$ cat src/rtl/lsq_pkg.sv
// Store-queue geometry shared by the storq output mux, the retire logic and the drain arbiter.
package lsq_pkg;
  localparam int BANKS = 32;
  localparam int SLOTS = 3;

  typedef logic [1:0]       slot_idx_t;
  typedef logic [BANKS-1:0] bank_mask_t;
  typedef logic [SLOTS-1:0] slot_vec_t;
endpackage

$ cat src/rtl/lsq_stdrain_arb_if.sv
// Store-drain bus: two retired-store queue heads in, two L1 write ports and queue pops out.
interface lsq_stdrain_arb_if;
  import lsq_pkg::*;

  logic                   t0_valid;
  slot_vec_t              t0_mask;
  logic [SLOTS*BANKS-1:0] t0_banks;
  logic                   t0_pop;
  logic                   t1_valid;
  slot_vec_t              t1_mask;
  logic [SLOTS*BANKS-1:0] t1_banks;
  logic                   t1_pop;
  logic                   wr_stall;
  logic [1:0]             wr_en;
  logic [1:0]             wr_thr;
  logic [3:0]             wr_slot;
  logic                   empty;

  modport master (
    output t0_valid, t0_mask, t0_banks, t1_valid, t1_mask, t1_banks, wr_stall,
    input  t0_pop, t1_pop, wr_en, wr_thr, wr_slot, empty
  );

  modport slave (
    input  t0_valid, t0_mask, t0_banks, t1_valid, t1_mask, t1_banks, wr_stall,
    output t0_pop, t1_pop, wr_en, wr_thr, wr_slot, empty
  );
endinterface

$ cat src/rtl/lsq_drain_pick.sv
// Finds the two lowest pending slots of one thread's bundle and forwards their bank masks.
module lsq_drain_pick
  import lsq_pkg::*;
(
  input  slot_vec_t              pend_i,
  input  logic [SLOTS*BANKS-1:0] banks_i,
  output logic                   first_vld_o,
  output slot_idx_t              first_slot_o,
  output bank_mask_t             first_banks_o,
  output logic                   second_vld_o,
  output slot_idx_t              second_slot_o,
  output bank_mask_t             second_banks_o
);
  logic      got_first, got_second;
  slot_idx_t slot_a, slot_b;
  bank_mask_t banks_a, banks_b;

  always_comb begin
    got_first  = 1'b0;
    got_second = 1'b0;
    slot_a     = '0;
    slot_b     = '0;
    banks_a    = '0;
    banks_b    = '0;
    for (int s = 0; s < SLOTS; s++) begin
      if (pend_i[s]) begin
        if (!got_first) begin
          got_first = 1'b1;
          slot_a    = slot_idx_t'(s);
          banks_a   = banks_i[s*BANKS +: BANKS];
        end else if (!got_second) begin
          got_second = 1'b1;
          slot_b     = slot_idx_t'(s);
          banks_b    = banks_i[s*BANKS +: BANKS];
        end
      end
    end
  end

  assign first_vld_o    = got_first;
  assign first_slot_o   = slot_a;
  assign first_banks_o  = banks_a;
  assign second_vld_o   = got_second;
  assign second_slot_o  = slot_b;
  assign second_banks_o = banks_b;
endmodule

$ cat src/rtl/lsq_stdrain_arb.sv
// Drains retired-store bundles from two thread queues into two L1 write ports, in program
// order per thread and never placing two bank-overlapping stores in the same cycle.
module lsq_stdrain_arb
  import lsq_pkg::*;
(
  input logic              clk_i,
  input logic              rst_ni,
  lsq_stdrain_arb_if.slave bus
);
  logic                   valid   [2];
  slot_vec_t              mask    [2];
  logic [SLOTS*BANKS-1:0] banks   [2];
  slot_vec_t              pend    [2];
  slot_vec_t              done_q  [2];
  slot_vec_t              done_d  [2];
  slot_vec_t              grant   [2];
  slot_vec_t              covered [2];
  logic                   pop     [2];
  logic                   f_vld   [2];
  logic                   s_vld   [2];
  slot_idx_t              f_slot  [2];
  slot_idx_t              s_slot  [2];
  bank_mask_t             f_banks [2];
  bank_mask_t             s_banks [2];
  logic                   rr_q, rr_d;
  logic                   prim_vld, prim, oth;
  logic [1:0]             wr_en, wr_thr;
  logic [3:0]             wr_slot;

  assign valid[0] = bus.t0_valid;
  assign valid[1] = bus.t1_valid;
  assign mask[0]  = bus.t0_mask;
  assign mask[1]  = bus.t1_mask;
  assign banks[0] = bus.t0_banks;
  assign banks[1] = bus.t1_banks;

  for (genvar t = 0; t < 2; t++) begin : g_thr
    assign pend[t] = mask[t] & ~done_q[t] & {SLOTS{valid[t]}};

    lsq_drain_pick u_pick (
      .pend_i        (pend[t]),
      .banks_i       (banks[t]),
      .first_vld_o   (f_vld[t]),
      .first_slot_o  (f_slot[t]),
      .first_banks_o (f_banks[t]),
      .second_vld_o  (s_vld[t]),
      .second_slot_o (s_slot[t]),
      .second_banks_o(s_banks[t])
    );
  end

  // Port 1 prefers the primary thread's next slot; only when that conflicts with port 0
  // may the other thread's oldest pending store slip in.
  always_comb begin
    prim_vld = f_vld[rr_q] | f_vld[~rr_q];
    prim     = f_vld[rr_q] ? rr_q : ~rr_q;
    oth      = ~prim;
    wr_en    = '0;
    wr_thr   = '0;
    wr_slot  = '0;
    if (prim_vld) begin
      wr_en[0]     = 1'b1;
      wr_thr[0]    = prim;
      wr_slot[1:0] = f_slot[prim];
      if (s_vld[prim] && ((s_banks[prim] & f_banks[prim]) == '0)) begin
        wr_en[1]     = 1'b1;
        wr_thr[1]    = prim;
        wr_slot[3:2] = s_slot[prim];
      end else if (f_vld[oth] && ((f_banks[oth] & f_banks[prim]) == '0)) begin
        wr_en[1]     = 1'b1;
        wr_thr[1]    = oth;
        wr_slot[3:2] = f_slot[oth];
      end
    end
  end

  always_comb begin
    for (int t = 0; t < 2; t++) begin
      grant[t] = '0;
      for (int s = 0; s < SLOTS; s++) begin
        grant[t][s] = (wr_en[0] && (wr_thr[0] == t[0]) && (wr_slot[1:0] == s[1:0])) ||
                      (wr_en[1] && (wr_thr[1] == t[0]) && (wr_slot[3:2] == s[1:0]));
      end
    end
  end

  // A stalled cycle still shows its grant but commits nothing, so it re-presents unchanged.
  always_comb begin
    rr_d = rr_q;
    for (int t = 0; t < 2; t++) begin
      covered[t] = done_q[t] | grant[t];
      pop[t]     = valid[t] && ((mask[t] & ~covered[t]) == '0) && !bus.wr_stall;
      done_d[t]  = done_q[t];
      if (!bus.wr_stall) begin
        done_d[t] = pop[t] ? '0 : covered[t];
      end
    end
    if (prim_vld && pop[prim]) begin
      rr_d = ~prim;
    end
  end

  always_ff @(posedge clk_i or negedge rst_ni) begin
    if (!rst_ni) begin
      done_q[0] <= '0;
      done_q[1] <= '0;
      rr_q      <= 1'b0;
    end else begin
      done_q[0] <= done_d[0];
      done_q[1] <= done_d[1];
      rr_q      <= rr_d;
    end
  end

  assign bus.wr_en   = wr_en;
  assign bus.wr_thr  = wr_thr;
  assign bus.wr_slot = wr_slot;
  assign bus.t0_pop  = pop[0];
  assign bus.t1_pop  = pop[1];
  assign bus.empty   = ~valid[0] & ~valid[1] & (done_q[0] == '0) & (done_q[1] == '0);
endmodule

$ cat src/flat_wrapper.sv
// flat-port wrapper written by rule: the top's interface ports become plain ports
module lsq_stdrain_arb_flat import lsq_pkg::*;
  (clk_i, rst_ni, bus_t0_valid, bus_t0_mask, bus_t0_banks, bus_t1_valid, bus_t1_mask, bus_t1_banks, bus_wr_stall, bus_t0_pop, bus_t1_pop, bus_wr_en, bus_wr_thr, bus_wr_slot, bus_empty);
  lsq_stdrain_arb_if bus_i ();
  input logic clk_i;
  input logic rst_ni;
  input wire logic [$bits(bus_i.t0_valid)-1:0] bus_t0_valid;
  input wire logic [$bits(bus_i.t0_mask)-1:0] bus_t0_mask;
  input wire logic [$bits(bus_i.t0_banks)-1:0] bus_t0_banks;
  input wire logic [$bits(bus_i.t1_valid)-1:0] bus_t1_valid;
  input wire logic [$bits(bus_i.t1_mask)-1:0] bus_t1_mask;
  input wire logic [$bits(bus_i.t1_banks)-1:0] bus_t1_banks;
  input wire logic [$bits(bus_i.wr_stall)-1:0] bus_wr_stall;
  output wire logic [$bits(bus_i.t0_pop)-1:0] bus_t0_pop;
  output wire logic [$bits(bus_i.t1_pop)-1:0] bus_t1_pop;
  output wire logic [$bits(bus_i.wr_en)-1:0] bus_wr_en;
  output wire logic [$bits(bus_i.wr_thr)-1:0] bus_wr_thr;
  output wire logic [$bits(bus_i.wr_slot)-1:0] bus_wr_slot;
  output wire logic [$bits(bus_i.empty)-1:0] bus_empty;
  assign bus_i.t0_valid = bus_t0_valid;
  assign bus_i.t0_mask = bus_t0_mask;
  assign bus_i.t0_banks = bus_t0_banks;
  assign bus_i.t1_valid = bus_t1_valid;
  assign bus_i.t1_mask = bus_t1_mask;
  assign bus_i.t1_banks = bus_t1_banks;
  assign bus_i.wr_stall = bus_wr_stall;
  assign bus_t0_pop = bus_i.t0_pop;
  assign bus_t1_pop = bus_i.t1_pop;
  assign bus_wr_en = bus_i.wr_en;
  assign bus_wr_thr = bus_i.wr_thr;
  assign bus_wr_slot = bus_i.wr_slot;
  assign bus_empty = bus_i.empty;
  lsq_stdrain_arb u_core (.clk_i(clk_i), .rst_ni(rst_ni), .bus(bus_i));
endmodule
$ cat config.mk
export PLATFORM = asap7
export DESIGN_NAME = lsq_stdrain_arb_flat
export DESIGN_NICKNAME = d
export VERILOG_FILES = /design/src/rtl/lsq_pkg.sv /design/src/rtl/lsq_stdrain_arb_if.sv /design/src/rtl/lsq_drain_pick.sv /design/src/rtl/lsq_stdrain_arb.sv /design/src/flat_wrapper.sv
export SDC_FILE = /design/constraint.sdc
export NUM_CORES = 1
export LEC_CHECK = 0
export BUFFER_PORTS_ARGS = -buffer_cell BUFx2_ASAP7_75t_R
export CAP_MARGIN = 40
export CELL_PAD_IN_SITES_DETAIL_PLACEMENT = 0
export CELL_PAD_IN_SITES_GLOBAL_PLACEMENT = 1
export CORE_AREA = 1.2 1.2 16.1 13.4
export CORNER = TC
export DETAILED_ROUTE_END_ITERATION = 10
export DIE_AREA = 0 0 17.3 14.6
export PLACE_DENSITY_LB_ADDON = 0.2
export SETUP_SLACK_MARGIN = 40.0
export SLEW_MARGIN = 5
export SYNTH_ARGS = -nofsm -noshare
export SYNTH_HDL_FRONTEND = slang
export SYNTH_SLANG_ARGS = --single-unit
$ cat constraint.sdc
# times in ps, capacitances in fF
create_clock -name clk_i -period 830 [get_ports clk_i]
set_input_delay 166 -clock clk_i [delete_from_list [all_inputs] [get_ports clk_i]]
set_output_delay 166 -clock clk_i [all_outputs]
set_load 0.5 [all_outputs]
==> reports/summary.md, run 1 <==
## Synthesis
• **Mean Syn Cell Area** 0.110 µm²
• **sequential area share after synthesis** 0.0410
• **Yosys reg bits** 7
• **count of mapped cells out of synthesis** 589
• **number of distinct library cells after synthesis** 43
• **most instantiated flip-flop cell in the synthesis netlist** DFFASRHQNx1
• **async set-reset flop share out of synthesis** 1.00
• **synthesized area** 64.8 µm²
• **Yosys Warn Count** 1

## Detailed routing
• **detailed-route vias per instance** 9.53
• **post-route antenna net violation count** 0
• **initial drt markers** 342
• **via count** 8169
• **DR DRC count** 0
• **first-pass iteration count of the detailed router** 4
• **Final Routed Wirelength** 2850 µm
• **average wire per cell in the routed design** 3.33 µm

## Worst setup path
• **CP required** 664 ps
• **category of the critical setup timing path** input pin to output pin
• **slowest cell on the critical path** AO32x1
• **endpoint arrival time on the critical path** 618 ps
• **internal reg-to-reg setup slack** 259 ps
• **kind of end point of the critical path** output pin
• **Worst path max stage delay** 54 ps
• **worst-path fanout max** 36
• **Crit path buffers/inverters** 3
• **Top delay family on crit path** compound AO/OA/AOI/OAI gates
• **cells along the critical path** BUFx3 > AND3x1 > BUFx3 > AO32x1 > AO32x1 > AO22x1 > OR5x1 > NOR3x1 > AOI22x1 > OA211x2 > AOI21x1 > AOI211x1 > AND2x2 > BUFx2
• **critical path startpoint category** input pin

## Timing
• **Worst-Margin Slew** 139 ps
• **post-layout worst setup margin** 46.4 ps
• **final setup violating endpoints** 0
• **max frequency** 1280 MHz
• **worst-case clock skew** 1.08 ps
• **shortest clock period the worst path allows after layout** 784 ps
• **RSZ-0062 raised after global routing** false
• **summed negative setup slack over all endpoints** 0 ps
• **part of the cycle the worst path needs** 0.944
• **Max Transition Viols Final** 0
• **worst slew slack as a fraction of its limit** 0.565
• **Final Hold Vio Count** 0

## Power
• **switching power total** 0.000161 W
• **part of the total power dissipated in the clock network** 0.038
• **power per cell area** 3680 mW/mm²
• **share of total power in sequential cells** 0.098
• **proportion of power drawn by combinational gates** 0.865
• **IR Drop Worst-Case VDD** 1110 µV
• **switching fraction of total power** 0.540
• **P_leak** 71.8 nW
• **Total Power** 0.000297 W
• **cell internal pwr** 0.000137 W

## Final layout
• **Antenna diodes** 0
• **Layout area overhead** 24.5%
• **fraction of layout instances using a drive strength above 1** 0.507
• **Final Cell Area** 80.7 µm²
• **Total Nets Final** 973
• **final design utilization** 0.457

## Placement
• **worst setup slack before clock tree synthesis** 39.2 ps
• **final weighted congestion in routability-driven placement** 0.591
• **standard cell area after detailed placement** 79.6 µm²
• **IO buf count** 213
• **post-DP HPWL** 2230 µm

## Die
• **area enclosed by the die boundary** 253 µm²
• **Floorplan Core Area** 176 µm²
• **Cell Rows** 44
• **initial standard-cell utilization of the core** 0.367
• **Die Span X** 17.3 µm
• **DIE HEIGHT** 14.6 µm
• **# IOs** 214

## Clock network
• **clock latency at the later pin of the worst-skew pair** 46 ps
• **clock transition at the registers of the reported paths** 12 ps
• **TritonCTS clock tree** done
• **# hold bufs at CTS** 0
• **number of levels in the clock H-tree** 1
• **clk root buf** BUFx4
• **Max Buffers Root-to-Sink** 2
• **Num Clock Sinks** 7
• **Num CTS Buffers** 3

## Global route
• **Tot GR Track Use** 0.125
• **wire length of the first global-routing pass** 4030 µm
• **vias in the first global route** 7389
• **maximum number of pins on one net before global-route repair** 62
• **GR Overflow Total** 0

## Job
• **total of max-cap violations** 0

## Min path
• **worst hold-check path type** register to register

## Status
• **outcome** finished clean

routing by layer:
layer  wire (µm)  GRT usage  share of wire  vias to the layer above
M7             0          0              0                        -
M6             0          0              0                        0
M5           211     0.0541          0.074                        0
M4           413     0.0363           0.14                      180
M3          1290      0.245           0.45                      948
M2           937      0.273           0.33                     4192
M1             -          -              -                     2849
synthesized netlist by cell type (3+ instances only):
master,instances,area (µm²)
AO221x1,9,1.31
DFFASRHQNx1,7,2.65
BUFx6f,3,0.437
AO32x1,113,13.2
OAI21x1,16,1.87
OR5x1,3,0.350
BUFx3,6,0.525
AND3x1,34,2.97
OR2x2,19,1.66
INVx1,15,0.656
AO21x1,42,3.67
OA21x2,11,1.12
BUFx2,58,4.23
OA22x2,15,2.19
NAND2x1,18,1.57
OR3x1,4,0.350
AOI211x1,5,0.875
AO22x1,18,2.36
NOR2x1,7,0.612
OA211x2,34,3.97
OAI22x1,14,2.04
AOI21x1,10,1.17
AND4x1,26,2.65
AND5x2,3,0.875
AND5x1,8,0.933
AND2x2,54,4.72
AOI22x1,17,2.48
power by group through the flow:
stage	clock (W)	sequential (W)	combinational [W]
2_1_floorplan	0	0.0000209	0.000209
3_3_place_gp	0	0.0000292	0.000239
3_5_place_dp	0	0.0000292	0.000240
4_1_cts	0.0000115	0.0000290	0.000241
5_1_grt	0.0000119	0.0000296	0.000264
6_report	0.0000112	0.0000290	0.000257
state kept, by name, indices dropped and copies added, names as in the netlist:
register / flops
u_core.done_q: 6
u_core.rr_q: 1
worst reg2reg max path: cells and delay by family, from the launching register on:
| kind | cells | stage delay, ps |
|---|---|---|
| AND/OR/NAND/NOR | 6 | 263 |
| AO/OA/AOI/OAI | 5 | 110 |
| flip-flops | 1 | 110 |
| buffers and inverters | 2 | 71 |
area by class of cell:
| cell class | count | area (µm²) |
|---|---|---|
| Timing Repair Buffer | 237 | 17.9 |
| Fill cell | 1013 | 95.7 |
| Inverter | 15 | 0.656 |
| Sequential cell | 7 | 2.65 |
| Multi-Input combinational cell | 499 | 56.3 |
| Tap cell | 88 | 2.57 |
| Clock buffer | 4 | 0.379 |
| Tie cell | 7 | 0.306 |
path summary, 6_finish.rpt:
check / from / end / cells past startpoint
max: bus_t1_valid / bus_t0_pop / 14
min: u_core.done_q[1] / u_core.done_q[1] / 1
max reg2reg: u_core.done_q[4] / u_core.rr_q / 13
min reg2reg: u_core.done_q[1] / u_core.done_q[1] / 1
max in group asynchronous: rst_ni / u_core.done_q[1] / 1
min in group asynchronous: rst_ni / u_core.done_q[5] / 1
through the flow:
stage | std cells | hold slack (ps)
4_1_cts | 851 | 83.6
3_3_place_gp | 846 | 79.6
6_report | 857 | 83.1
3_5_place_dp | 846 | 83.2
5_1_grt | 857 | 86.5
2_1_floorplan | 595 | 71.8
placed cells by master (no fill, tap or decap), drive strengths merged, types with 5 or more instances in the layout:
cell type,netlist,layout
AND3,35,35
OR2,19,19
DFFASRHQN,7,7
AO22,20,21
NAND2,18,18
BUF,68,241
OAI22,14,14
NOR2,8,8
AO221,9,9
AO32,113,113
OA21,11,11
AND4,26,26
INV,15,15
OAI21,16,16
OA211,34,34
AOI21,10,10
AO21,42,42
AND2,56,56
AOI22,17,17
AND5,11,11
AOI211,5,5
OA22,15,15
TIEHI,1,7
logic make-up (layout without fill, tap and decap cells):
logic type | count (synthesis) | in the layout | share of synthesized area
buffers and inverters | 83 | 256 | 0.0920
flip-flops | 7 | 7 | 0.0410
AO/OA/AOI/OAI | 312 | 313 | 0.583
other | 1 | 7 | 0.000675
XOR/XNOR | 1 | 1 | 0.00248
AND/OR/NAND/NOR | 185 | 185 | 0.281
what timing repair did:
| action | CTS | global route |
|---|---|---|
| gates cloned | 0 | 1 |
| setup buffers | 1 | 5 |
| pin swaps | 1 | 5 |
| gates resized for setup | 0 | 3 |
| endpoints found under the setup margin | 1 | 2 |
| endpoints found under the hold margin | 0 | 0 |
No activity file was read; power rests on OpenSTA's default activity.
==> run 2, diff against run 1 <==
--- a/config.mk
+++ b/config.mk
@@ -9,10 +9,10 @@
 export CAP_MARGIN = 40
 export CELL_PAD_IN_SITES_DETAIL_PLACEMENT = 0
 export CELL_PAD_IN_SITES_GLOBAL_PLACEMENT = 1
-export CORE_AREA = 1.2 1.2 16.1 13.4
+export CORE_AREA = 2 2 16.9 14.2
 export CORNER = TC
 export DETAILED_ROUTE_END_ITERATION = 10
-export DIE_AREA = 0 0 17.3 14.6
+export DIE_AREA = 0 0 18.9 16.2
 export PLACE_DENSITY_LB_ADDON = 0.2
 export SETUP_SLACK_MARGIN = 40.0
 export SLEW_MARGIN = 5
==> run 2 against run 1 <==
Net effect:
- first-iteration DRC count down 2.9%
- worst hold slack got worse by 4.9 ps
- critical path type unchanged
- combinational power is 2% higher
- power increased by 2.1%
- register-to-register slack got worse by 11 ps
- design area grew 1.3%
- clock skew is 0.16 ps higher
- sequential power about the same
- global-route usage shrank 1.7 points
- non-clock buffer count rose by 7
- count of clock-buffer cells in the layout did not move
==> reports/summary.md, run 2 (synthesis results as in run 1) <==
## Worst setup path
• **kind of end point of the critical path** output pin
• **critical path startpoint category** input pin
• **launch instance of the worst register-to-register path** u_core.done_q[4]
• **endpoint arrival time on the critical path** 618 ps, about the same
• **category of the critical setup timing path** input pin to output pin
• **count of cells along the worst register-to-register path** 14, +1
• **CP required** 664 ps, about the same
• **endpoint of the lowest-slack register-to-register path** u_core.rr_q
• **worst-path fanout max** 58, +61%
• **internal reg-to-reg setup slack** 248 ps, -11 ps

## Clock network
• **clock latency at the later pin of the worst-skew pair** 46 ps, about the same
• **number of levels in the clock H-tree** 1, unchanged
• **clock transition at the registers of the reported paths** 12 ps, about the same
• **Num Clock Sinks** 7, unchanged
• **TritonCTS clock tree** done
• **clk root buf** BUFx4
• **# hold bufs at CTS** 0, unchanged
• **Max Buffers Root-to-Sink** 2, unchanged
• **Num CTS Buffers** 3, unchanged

## Detailed routing
• **first-pass iteration count of the detailed router** 5, +1
• **M4 wirelength from detailed routing** 446 µm, +8.0%
• **total length of routed M3 wires** 1330 µm, +3.2%
• **initial drt markers** 332, -2.9%
• **M2 WL** 957 µm, +2.1%
• **average wire per cell in the routed design** 3.47 µm, +4.4%
• **DR DRC count** 0, unchanged
• **Final Routed Wirelength** 3000 µm, +5.4%
• **detailed-route vias per instance** 9.59, +0.58%
• **via count** 8293, +1.5%
• **post-route antenna net violation count** 0, unchanged

## Placement
• **final weighted congestion in routability-driven placement** 0.599, +1.5%
• **IO buf count** 213, unchanged
• **post-DP HPWL** 2410 µm, +8.0%
• **worst setup slack before clock tree synthesis** 30.3 ps, -8.83 ps

## Timing
• **Worst-Margin Slew** 146 ps, +6.80 ps
• **part of the cycle the worst path needs** 0.944, about the same
• **summed negative setup slack over all endpoints** 0 ps, unchanged
• **worst slew slack as a fraction of its limit** 0.544, -0.0212
• **max frequency** 1280 MHz, about the same
• **Max Transition Viols Final** 0, unchanged
• **RSZ-0062 raised after global routing** false
• **post-layout worst setup margin** 46.2 ps, -0.176 ps
• **shortest clock period the worst path allows after layout** 784 ps, +0.176 ps
• **worst-case clock skew** 1.24 ps, +0.162 ps
• **Final Hold Vio Count** 0, unchanged
• **final setup violating endpoints** 0, unchanged

## Global route
• **Tot GR Track Use** 0.109, -0.0166
• **vias in the first global route** 7358, -0.42%
• **maximum number of pins on one net before global-route repair** 59, -4.8%
• **GR Overflow Total** 0, unchanged
• **wire length of the first global-routing pass** 4280 µm, +6.2%

## Final layout
• **Layout area overhead** 26.2%
• **Largest register FFs** 6, unchanged
• **fraction of layout instances using a drive strength above 1** 0.516, +0.00894
• **commonest non-fill, non-tap cell in the layout** BUFx2
• **register bank with the most flops** u_core.done_q
• **most used cells in the layout excluding fill and tap cells** BUFx2, AO32x1, AND2x2
• **Total Nets Final** 981, +0.82%
• **leading registers by flop count** u_core.done_q x6, u_core.rr_q x1
• **Antenna diodes** 0, unchanged

## Power
• **IR Drop Worst-Case VDD** 1200 µV, +8.2%
• **power per cell area** 3710 mW/mm², +0.79%
• **P_leak** 73.2 nW, +1.9%

## Job
• **total of max-cap violations** 0, unchanged

## Die
• **area enclosed by the die boundary** 306 µm², +21%
• **Floorplan Core Area** 176 µm², -0.36%
• **DIE HEIGHT** 16.2 µm, +11%
• **Die Span X** 18.9 µm, +9.2%
• **# IOs** 214, unchanged
• **initial standard-cell utilization of the core** 0.369, +0.00134
• **Cell Rows** 44, unchanged

## Min path
• **end point of the most critical hold path** u_core.done_q[5]
• **worst hold-check path type** register to register
• **launch instance of the worst min-delay path** u_core.done_q[5]
• **hold depth** 1, unchanged

## Status
• **outcome** finished clean

run 2: timing repair:
action	in CTS	in global routing
setup endpoints to repair	2	2
gates resized for setup	2	8
cloned	0	2
pin swaps	0	7
setup buffers	0	10
run 2: stage by stage:
step / hold slack (ps) / utilization / instances / area [µm²] / total power [W]
floorplan: 71.8 / - / 595 / 65.1 / 0.000230
global placement: 78.6 / 0.454 / 849 / 79.9 / 0.000268
detailed placement: 77.8 / 0.454 / 849 / 79.9 / 0.000270
CTS: 78.4 / 0.457 / 853 / 80.3 / 0.000282
global route: 81.3 / 0.465 / 865 / 81.8 / 0.000313
finish: 78.2 / 0.465 / 865 / 81.8 / 0.000303
run 2: how the worst max path moves through the flow:
| stage | to | slack (ps) | cells after the start | from |
|---|---|---|---|---|
| floorplan | bus_t0_pop | 105 | 14 | bus_t0_valid |
| global placement | bus_t1_pop | 36 | 12 | bus_t0_valid |
| detailed placement | bus_t1_pop | 30 | 12 | bus_t0_valid |
| CTS | bus_t1_pop | 33 | 13 | bus_t1_valid |
| global route | bus_t0_pop | 41 | 15 | bus_t1_valid |
| finish | bus_t0_pop | 46 | 15 | bus_t1_valid |
run 2: metal layers:
layer,vias to the layer above,track usage
M1,2865,-
M2,4241,0.225
M3,989,0.209
M4,196,0.0407
M5,2,0.0563
M6,0,0
M7,-,0
run 2: report_power, final:
group | internal, W | total (W) | switching (W) | leakage (nW)
Clock | 0.00000761 | 0.0000112 | 0.00000357 | 0.426
Sequential | 0.0000162 | 0.0000291 | 0.0000128 | 1.18
Combinational | 0.000118 | 0.000263 | 0.000146 | 71.6
Total | 0.000141 | 0.000303 | 0.000162 | 73.2
run 2: final cells by class:
class	instances	area [µm²]
timing repair buffer	244	18.6
tap	88	2.57
sequential	7	2.65
fill	990	94.0
multi-input combinational	500	56.6
inverter	15	0.656
clock buffer	4	0.379
tie	7	0.306
run 2: worst max-delay path, cell delays in order:
cell and delay, ps:
BUFx3 25, AND3x1 24, BUFx10 29, OA211x2 62, OR2x2 24, AO22x1 25, OR5x1 52, NOR3x1 26
AOI22x1 27, BUFx6f 25, OAI21x1 15, AND4x1 35, AOI211x1 14, AND2x2 27, BUFx2 18
==> run 3, diff against run 2 <==
--- a/config.mk
+++ b/config.mk
@@ -5,14 +5,15 @@
 export SDC_FILE = /design/constraint.sdc
 export NUM_CORES = 1
 export LEC_CHECK = 0
+export ABC_AREA = 1
 export BUFFER_PORTS_ARGS = -buffer_cell BUFx2_ASAP7_75t_R
 export CAP_MARGIN = 40
 export CELL_PAD_IN_SITES_DETAIL_PLACEMENT = 0
 export CELL_PAD_IN_SITES_GLOBAL_PLACEMENT = 1
-export CORE_AREA = 2 2 16.9 14.2
+export CORE_AREA = 2 2 19.7 16.4
 export CORNER = TC
 export DETAILED_ROUTE_END_ITERATION = 10
-export DIE_AREA = 0 0 18.9 16.2
+export DIE_AREA = 0 0 21.7 18.4
 export PLACE_DENSITY_LB_ADDON = 0.2
 export SETUP_SLACK_MARGIN = 40.0
 export SLEW_MARGIN = 5
==> constraint.sdc (replaced) <==
# times in ps, capacitances in fF
create_clock -name clk_i -period 933 [get_ports clk_i]
set_input_delay 186.6 -clock clk_i [delete_from_list [all_inputs] [get_ports clk_i]]
set_output_delay 186.6 -clock clk_i [all_outputs]
set_load 0.5 [all_outputs]
==> run 3 against run 2 <==
Net effect:
- critical path depth up 7
- synthesized cell count up 95%
- non-clock buffer count grew 40
- sequential share of layout area decreased by 1.2 points
- register-to-register slack gained 68 ps
- sequential cell count unchanged
- largest cell class unchanged
- die area is 30% higher
- count of clock-buffer cells in the layout unchanged
- final cell count up 72%
- worst hold slack got worse by 5.7 ps
- routed wire length rose by 22%
- utilization up 6.4 points
==> reports/summary.md, run 3 <==
## Global route
• **maximum number of pins on one net before global-route repair** 32, -46%
• **vias in the first global route** 9394, +28%
• **Tot GR Track Use** 0.104, -0.00437
• **wire length of the first global-routing pass** 5360 µm, +25%
• **GR Overflow Total** 0, unchanged

## Timing
• **final setup violating endpoints** 0, unchanged
• **Max Transition Viols Final** 0, unchanged
• **max frequency** 1140 MHz
• **Worst-Margin Slew** 118 ps, -28.2 ps
• **part of the cycle the worst path needs** 0.943
• **worst slew slack as a fraction of its limit** 0.632, +0.0881
• **Final Hold Vio Count** 0, unchanged
• **shortest clock period the worst path allows after layout** 880 ps
• **summed negative setup slack over all endpoints** 0 ps, unchanged
• **worst-case clock skew** 1.42 ps, +0.172 ps
• **RSZ-0062 raised after global routing** false

## Worst setup path
• **worst-path fanout max** 12, -79%
• **endpoint arrival time on the critical path** 693 ps, +75 ps
• **Top delay family on crit path** simple AND/OR/NAND/NOR gates
• **Worst path max stage delay** 38 ps, -24 ps
• **kind of end point of the critical path** output pin
• **CP required** 746 ps, +82 ps
• **internal reg-to-reg setup slack** 316 ps, +68 ps
• **slowest cell on the critical path** NAND3x2
• **cells along the critical path** BUFx2 > BUFx6f > NAND3x2 > BUFx6f > NOR2x2 > BUFx6f > BUFx3 > AOI21x1 > AO21x1 > AND2x2 > AND2x2 > AND3x1 > INVx1 > NOR2x1 > NAND2x1 > OAI21x1 > NOR2x1 > AOI21x1 > AOI21x1 > NAND2x1 > INVx1 > BUFx2
• **category of the critical setup timing path** input pin to output pin
• **critical path startpoint category** input pin
• **Crit path buffers/inverters** 8, +4

## Min path
• **worst hold-check path type** register to register

## Detailed routing
• **highest routing layer actually used** M5
• **average wire per cell in the routed design** 2.47 µm, -29%
• **DR DRC count** 0, unchanged
• **detailed-route vias per instance** 6.96, -27%
• **Final Routed Wirelength** 3670 µm, +22%
• **via count** 10350, +25%
• **first-pass iteration count of the detailed router** 4, -1
• **M4 wirelength from detailed routing** 460 µm, +3.1%
• **initial drt markers** 143, -57%
• **post-route antenna net violation count** 0, unchanged
• **total length of routed M3 wires** 1560 µm, +17%
• **M2 WL** 1470 µm, +54%

## Job
• **total of max-cap violations** 0, unchanged

## Clock network
• **Num Clock Sinks** 7, unchanged
• **clock transition at the registers of the reported paths** 13 ps, about the same
• **clk root buf** BUFx4
• **Max Buffers Root-to-Sink** 2, unchanged
• **number of levels in the clock H-tree** 1, unchanged
• **Num CTS Buffers** 3, unchanged
• **clock latency at the later pin of the worst-skew pair** 46 ps, about the same
• **TritonCTS clock tree** done
• **# hold bufs at CTS** 0, unchanged

## Synthesis
• **most frequent cells after synthesis** NAND2x1, NOR2x1, INVx1
• **sequential area share after synthesis** 0.0244, -0.0166
• **number of distinct library cells after synthesis** 33, -23%
• **Yosys Warn Count** 1, unchanged
• **synthesized area** 109 µm², +68%
• **Mean Syn Cell Area** 0.0947 µm², -14%
• **most common cell in the netlist** NAND2x1
• **count of mapped cells out of synthesis** 1150, +95%
• **Synth top area share** 0.219, +0.0160
• **Yosys reg bits** 7, unchanged
• **library cell occupying the most area in the post-synthesis netlist** NAND2x1
• **top post-synthesis cells by area** NAND2x1, NOR2x1, OAI21x1, AOI21x1, NOR3x1
• **most instantiated flip-flop cell in the synthesis netlist** DFFASRHQNx1
• **async set-reset flop share out of synthesis** 1.00, unchanged

## Final layout
• **Layout area overhead** 20.1%
• **register bank with the most flops** u_core.done_q
• **Finished Layout Cells** 1487, +72%
• **Antenna diodes** 0, unchanged
• **commonest non-fill, non-tap cell in the layout** NAND2x1
• **most used cells in the layout excluding fill and tap cells** NAND2x1, NOR2x1, BUFx2
• **Total Nets Final** 1587, +62%
• **Largest register FFs** 6, unchanged
• **count of fill cells added during filler insertion** 1630, +65%
• **leading registers by flop count** u_core.done_q x6, u_core.rr_q x1
• **fraction of layout instances using a drive strength above 1** 0.259, -0.257

## Power
• **power per cell area** 2890 mW/mm², -22%
• **IR Drop Worst-Case VDD** 868 µV, -28%
• **P_leak** 114 nW, +56%

## Placement
• **final weighted congestion in routability-driven placement** 0.624, +4.1%
• **number of instances in the placed design** 1444, +70%
• **IO buf count** 213, unchanged
• **post-DP HPWL** 3130 µm, +30%

## Die
• **DIE HEIGHT** 18.4 µm, +14%
• **Cell Rows** 52, +18%
• **Floorplan Core Area** 247 µm², +41%
• **# IOs** 214, unchanged
• **Die Span X** 21.7 µm, +15%
• **area enclosed by the die boundary** 399 µm², +30%
• **initial standard-cell utilization of the core** 0.440, +0.0718

## Status
• **outcome** finished clean

run 3: cell types whose count changed after synthesis, sizes merged, moves of 33 or more:
| cell | change |
|---|---|
| NAND2 | +261 |
| NOR2 | +229 |
| INV | +159 |
| AO32 | -113 |
| OAI21 | +79 |
| AOI21 | +76 |
| NOR3 | +50 |
| OA211 | -34 |
| AND2 | -33 |
run 3: per-stage QoR:
stage               setup slack, ps  utilization  hold slack [ps]  instance area (µm²)  power [W]
global placement               29.9        0.509             71.8                  126   0.000346
CTS                            42.6        0.512             72.2                  127   0.000360
global route                   34.5        0.529             73.8                  131   0.000394
finish                         53.3        0.529             72.6                  131   0.000378
floorplan                       133            -             66.4                  109   0.000292
detailed placement             25.5        0.509             72.3                  126   0.000346
run 3: worst reg2reg max path, delay by kind of cell (launching register included):
kind            cells  stage delay (ps)
buf+inv             4               92
compound gates      6              140
flops               1              101
simple gates       11              269
run 3: final timing paths:
path | start | endpoint | depth (start not counted)
min in group asynchronous | rst_ni | u_core.rr_q | 1
worst max register to register | u_core.done_q[3] | u_core.done_q[3] | 21
worst max-delay path | bus_t1_valid | bus_t0_pop | 22
worst min-delay path | u_core.rr_q | u_core.rr_q | 1
max in group asynchronous | rst_ni | u_core.done_q[3] | 1
worst min register to register | u_core.rr_q | u_core.rr_q | 1
run 3: per-layer routing:
layer / up-vias / global-route usage
M5: 0 / 0.0282
M1: 4075 / -
M6: 0 / 0
M7: - / 0
M3: 683 / 0.190
M4: 140 / 0.0397
M2: 5452 / 0.251
run 3: layout make-up:
type	instances	area, µm²	area share
Sequential cell	7	2.65	0.0203
Timing Repair Buffer	284	23.1	0.176
Multi-Input combinational cell	907	93.7	0.716
Tie cell	7	0.306	0.00234
Tap cell	104	3.03	0.0232
Clock buffer	4	0.379	0.00290
Inverter	174	7.67	0.0586
run 3: where the power goes:
| group | switching (W) | internal [W] | leakage, nW |
|---|---|---|---|
| sequential | 0.0000118 | 0.0000147 | 1.18 |
| combinational | 0.000219 | 0.000123 | 112 |
| clock | 0.00000320 | 0.00000677 | 0.426 |
| total | 0.000234 | 0.000144 | 114 |
run 3: kinds of logic (layout without fill, tap and decap cells):
group / after synthesis / in the layout / share of synthesized area
DFF: 7 / 7 / 0.0244
other: 1 / 7 / 0.000402
and+or+nand+nor: 663 / 663 / 0.594
AOI/OAI and AO/OA: 239 / 239 / 0.256
xor gates and xnor gates: 4 / 5 / 0.00589
buffers and inverters: 236 / 462 / 0.119
run 3: what timing repair did:
| item | in CTS | in global routing |
|---|---|---|
| gates cloned | 0 | 2 |
| setup buffers | 3 | 34 |
| gates resized for setup | 10 | 17 |
| pin swaps | 1 | 16 |
| setup endpoints to repair | 2 | 2 |
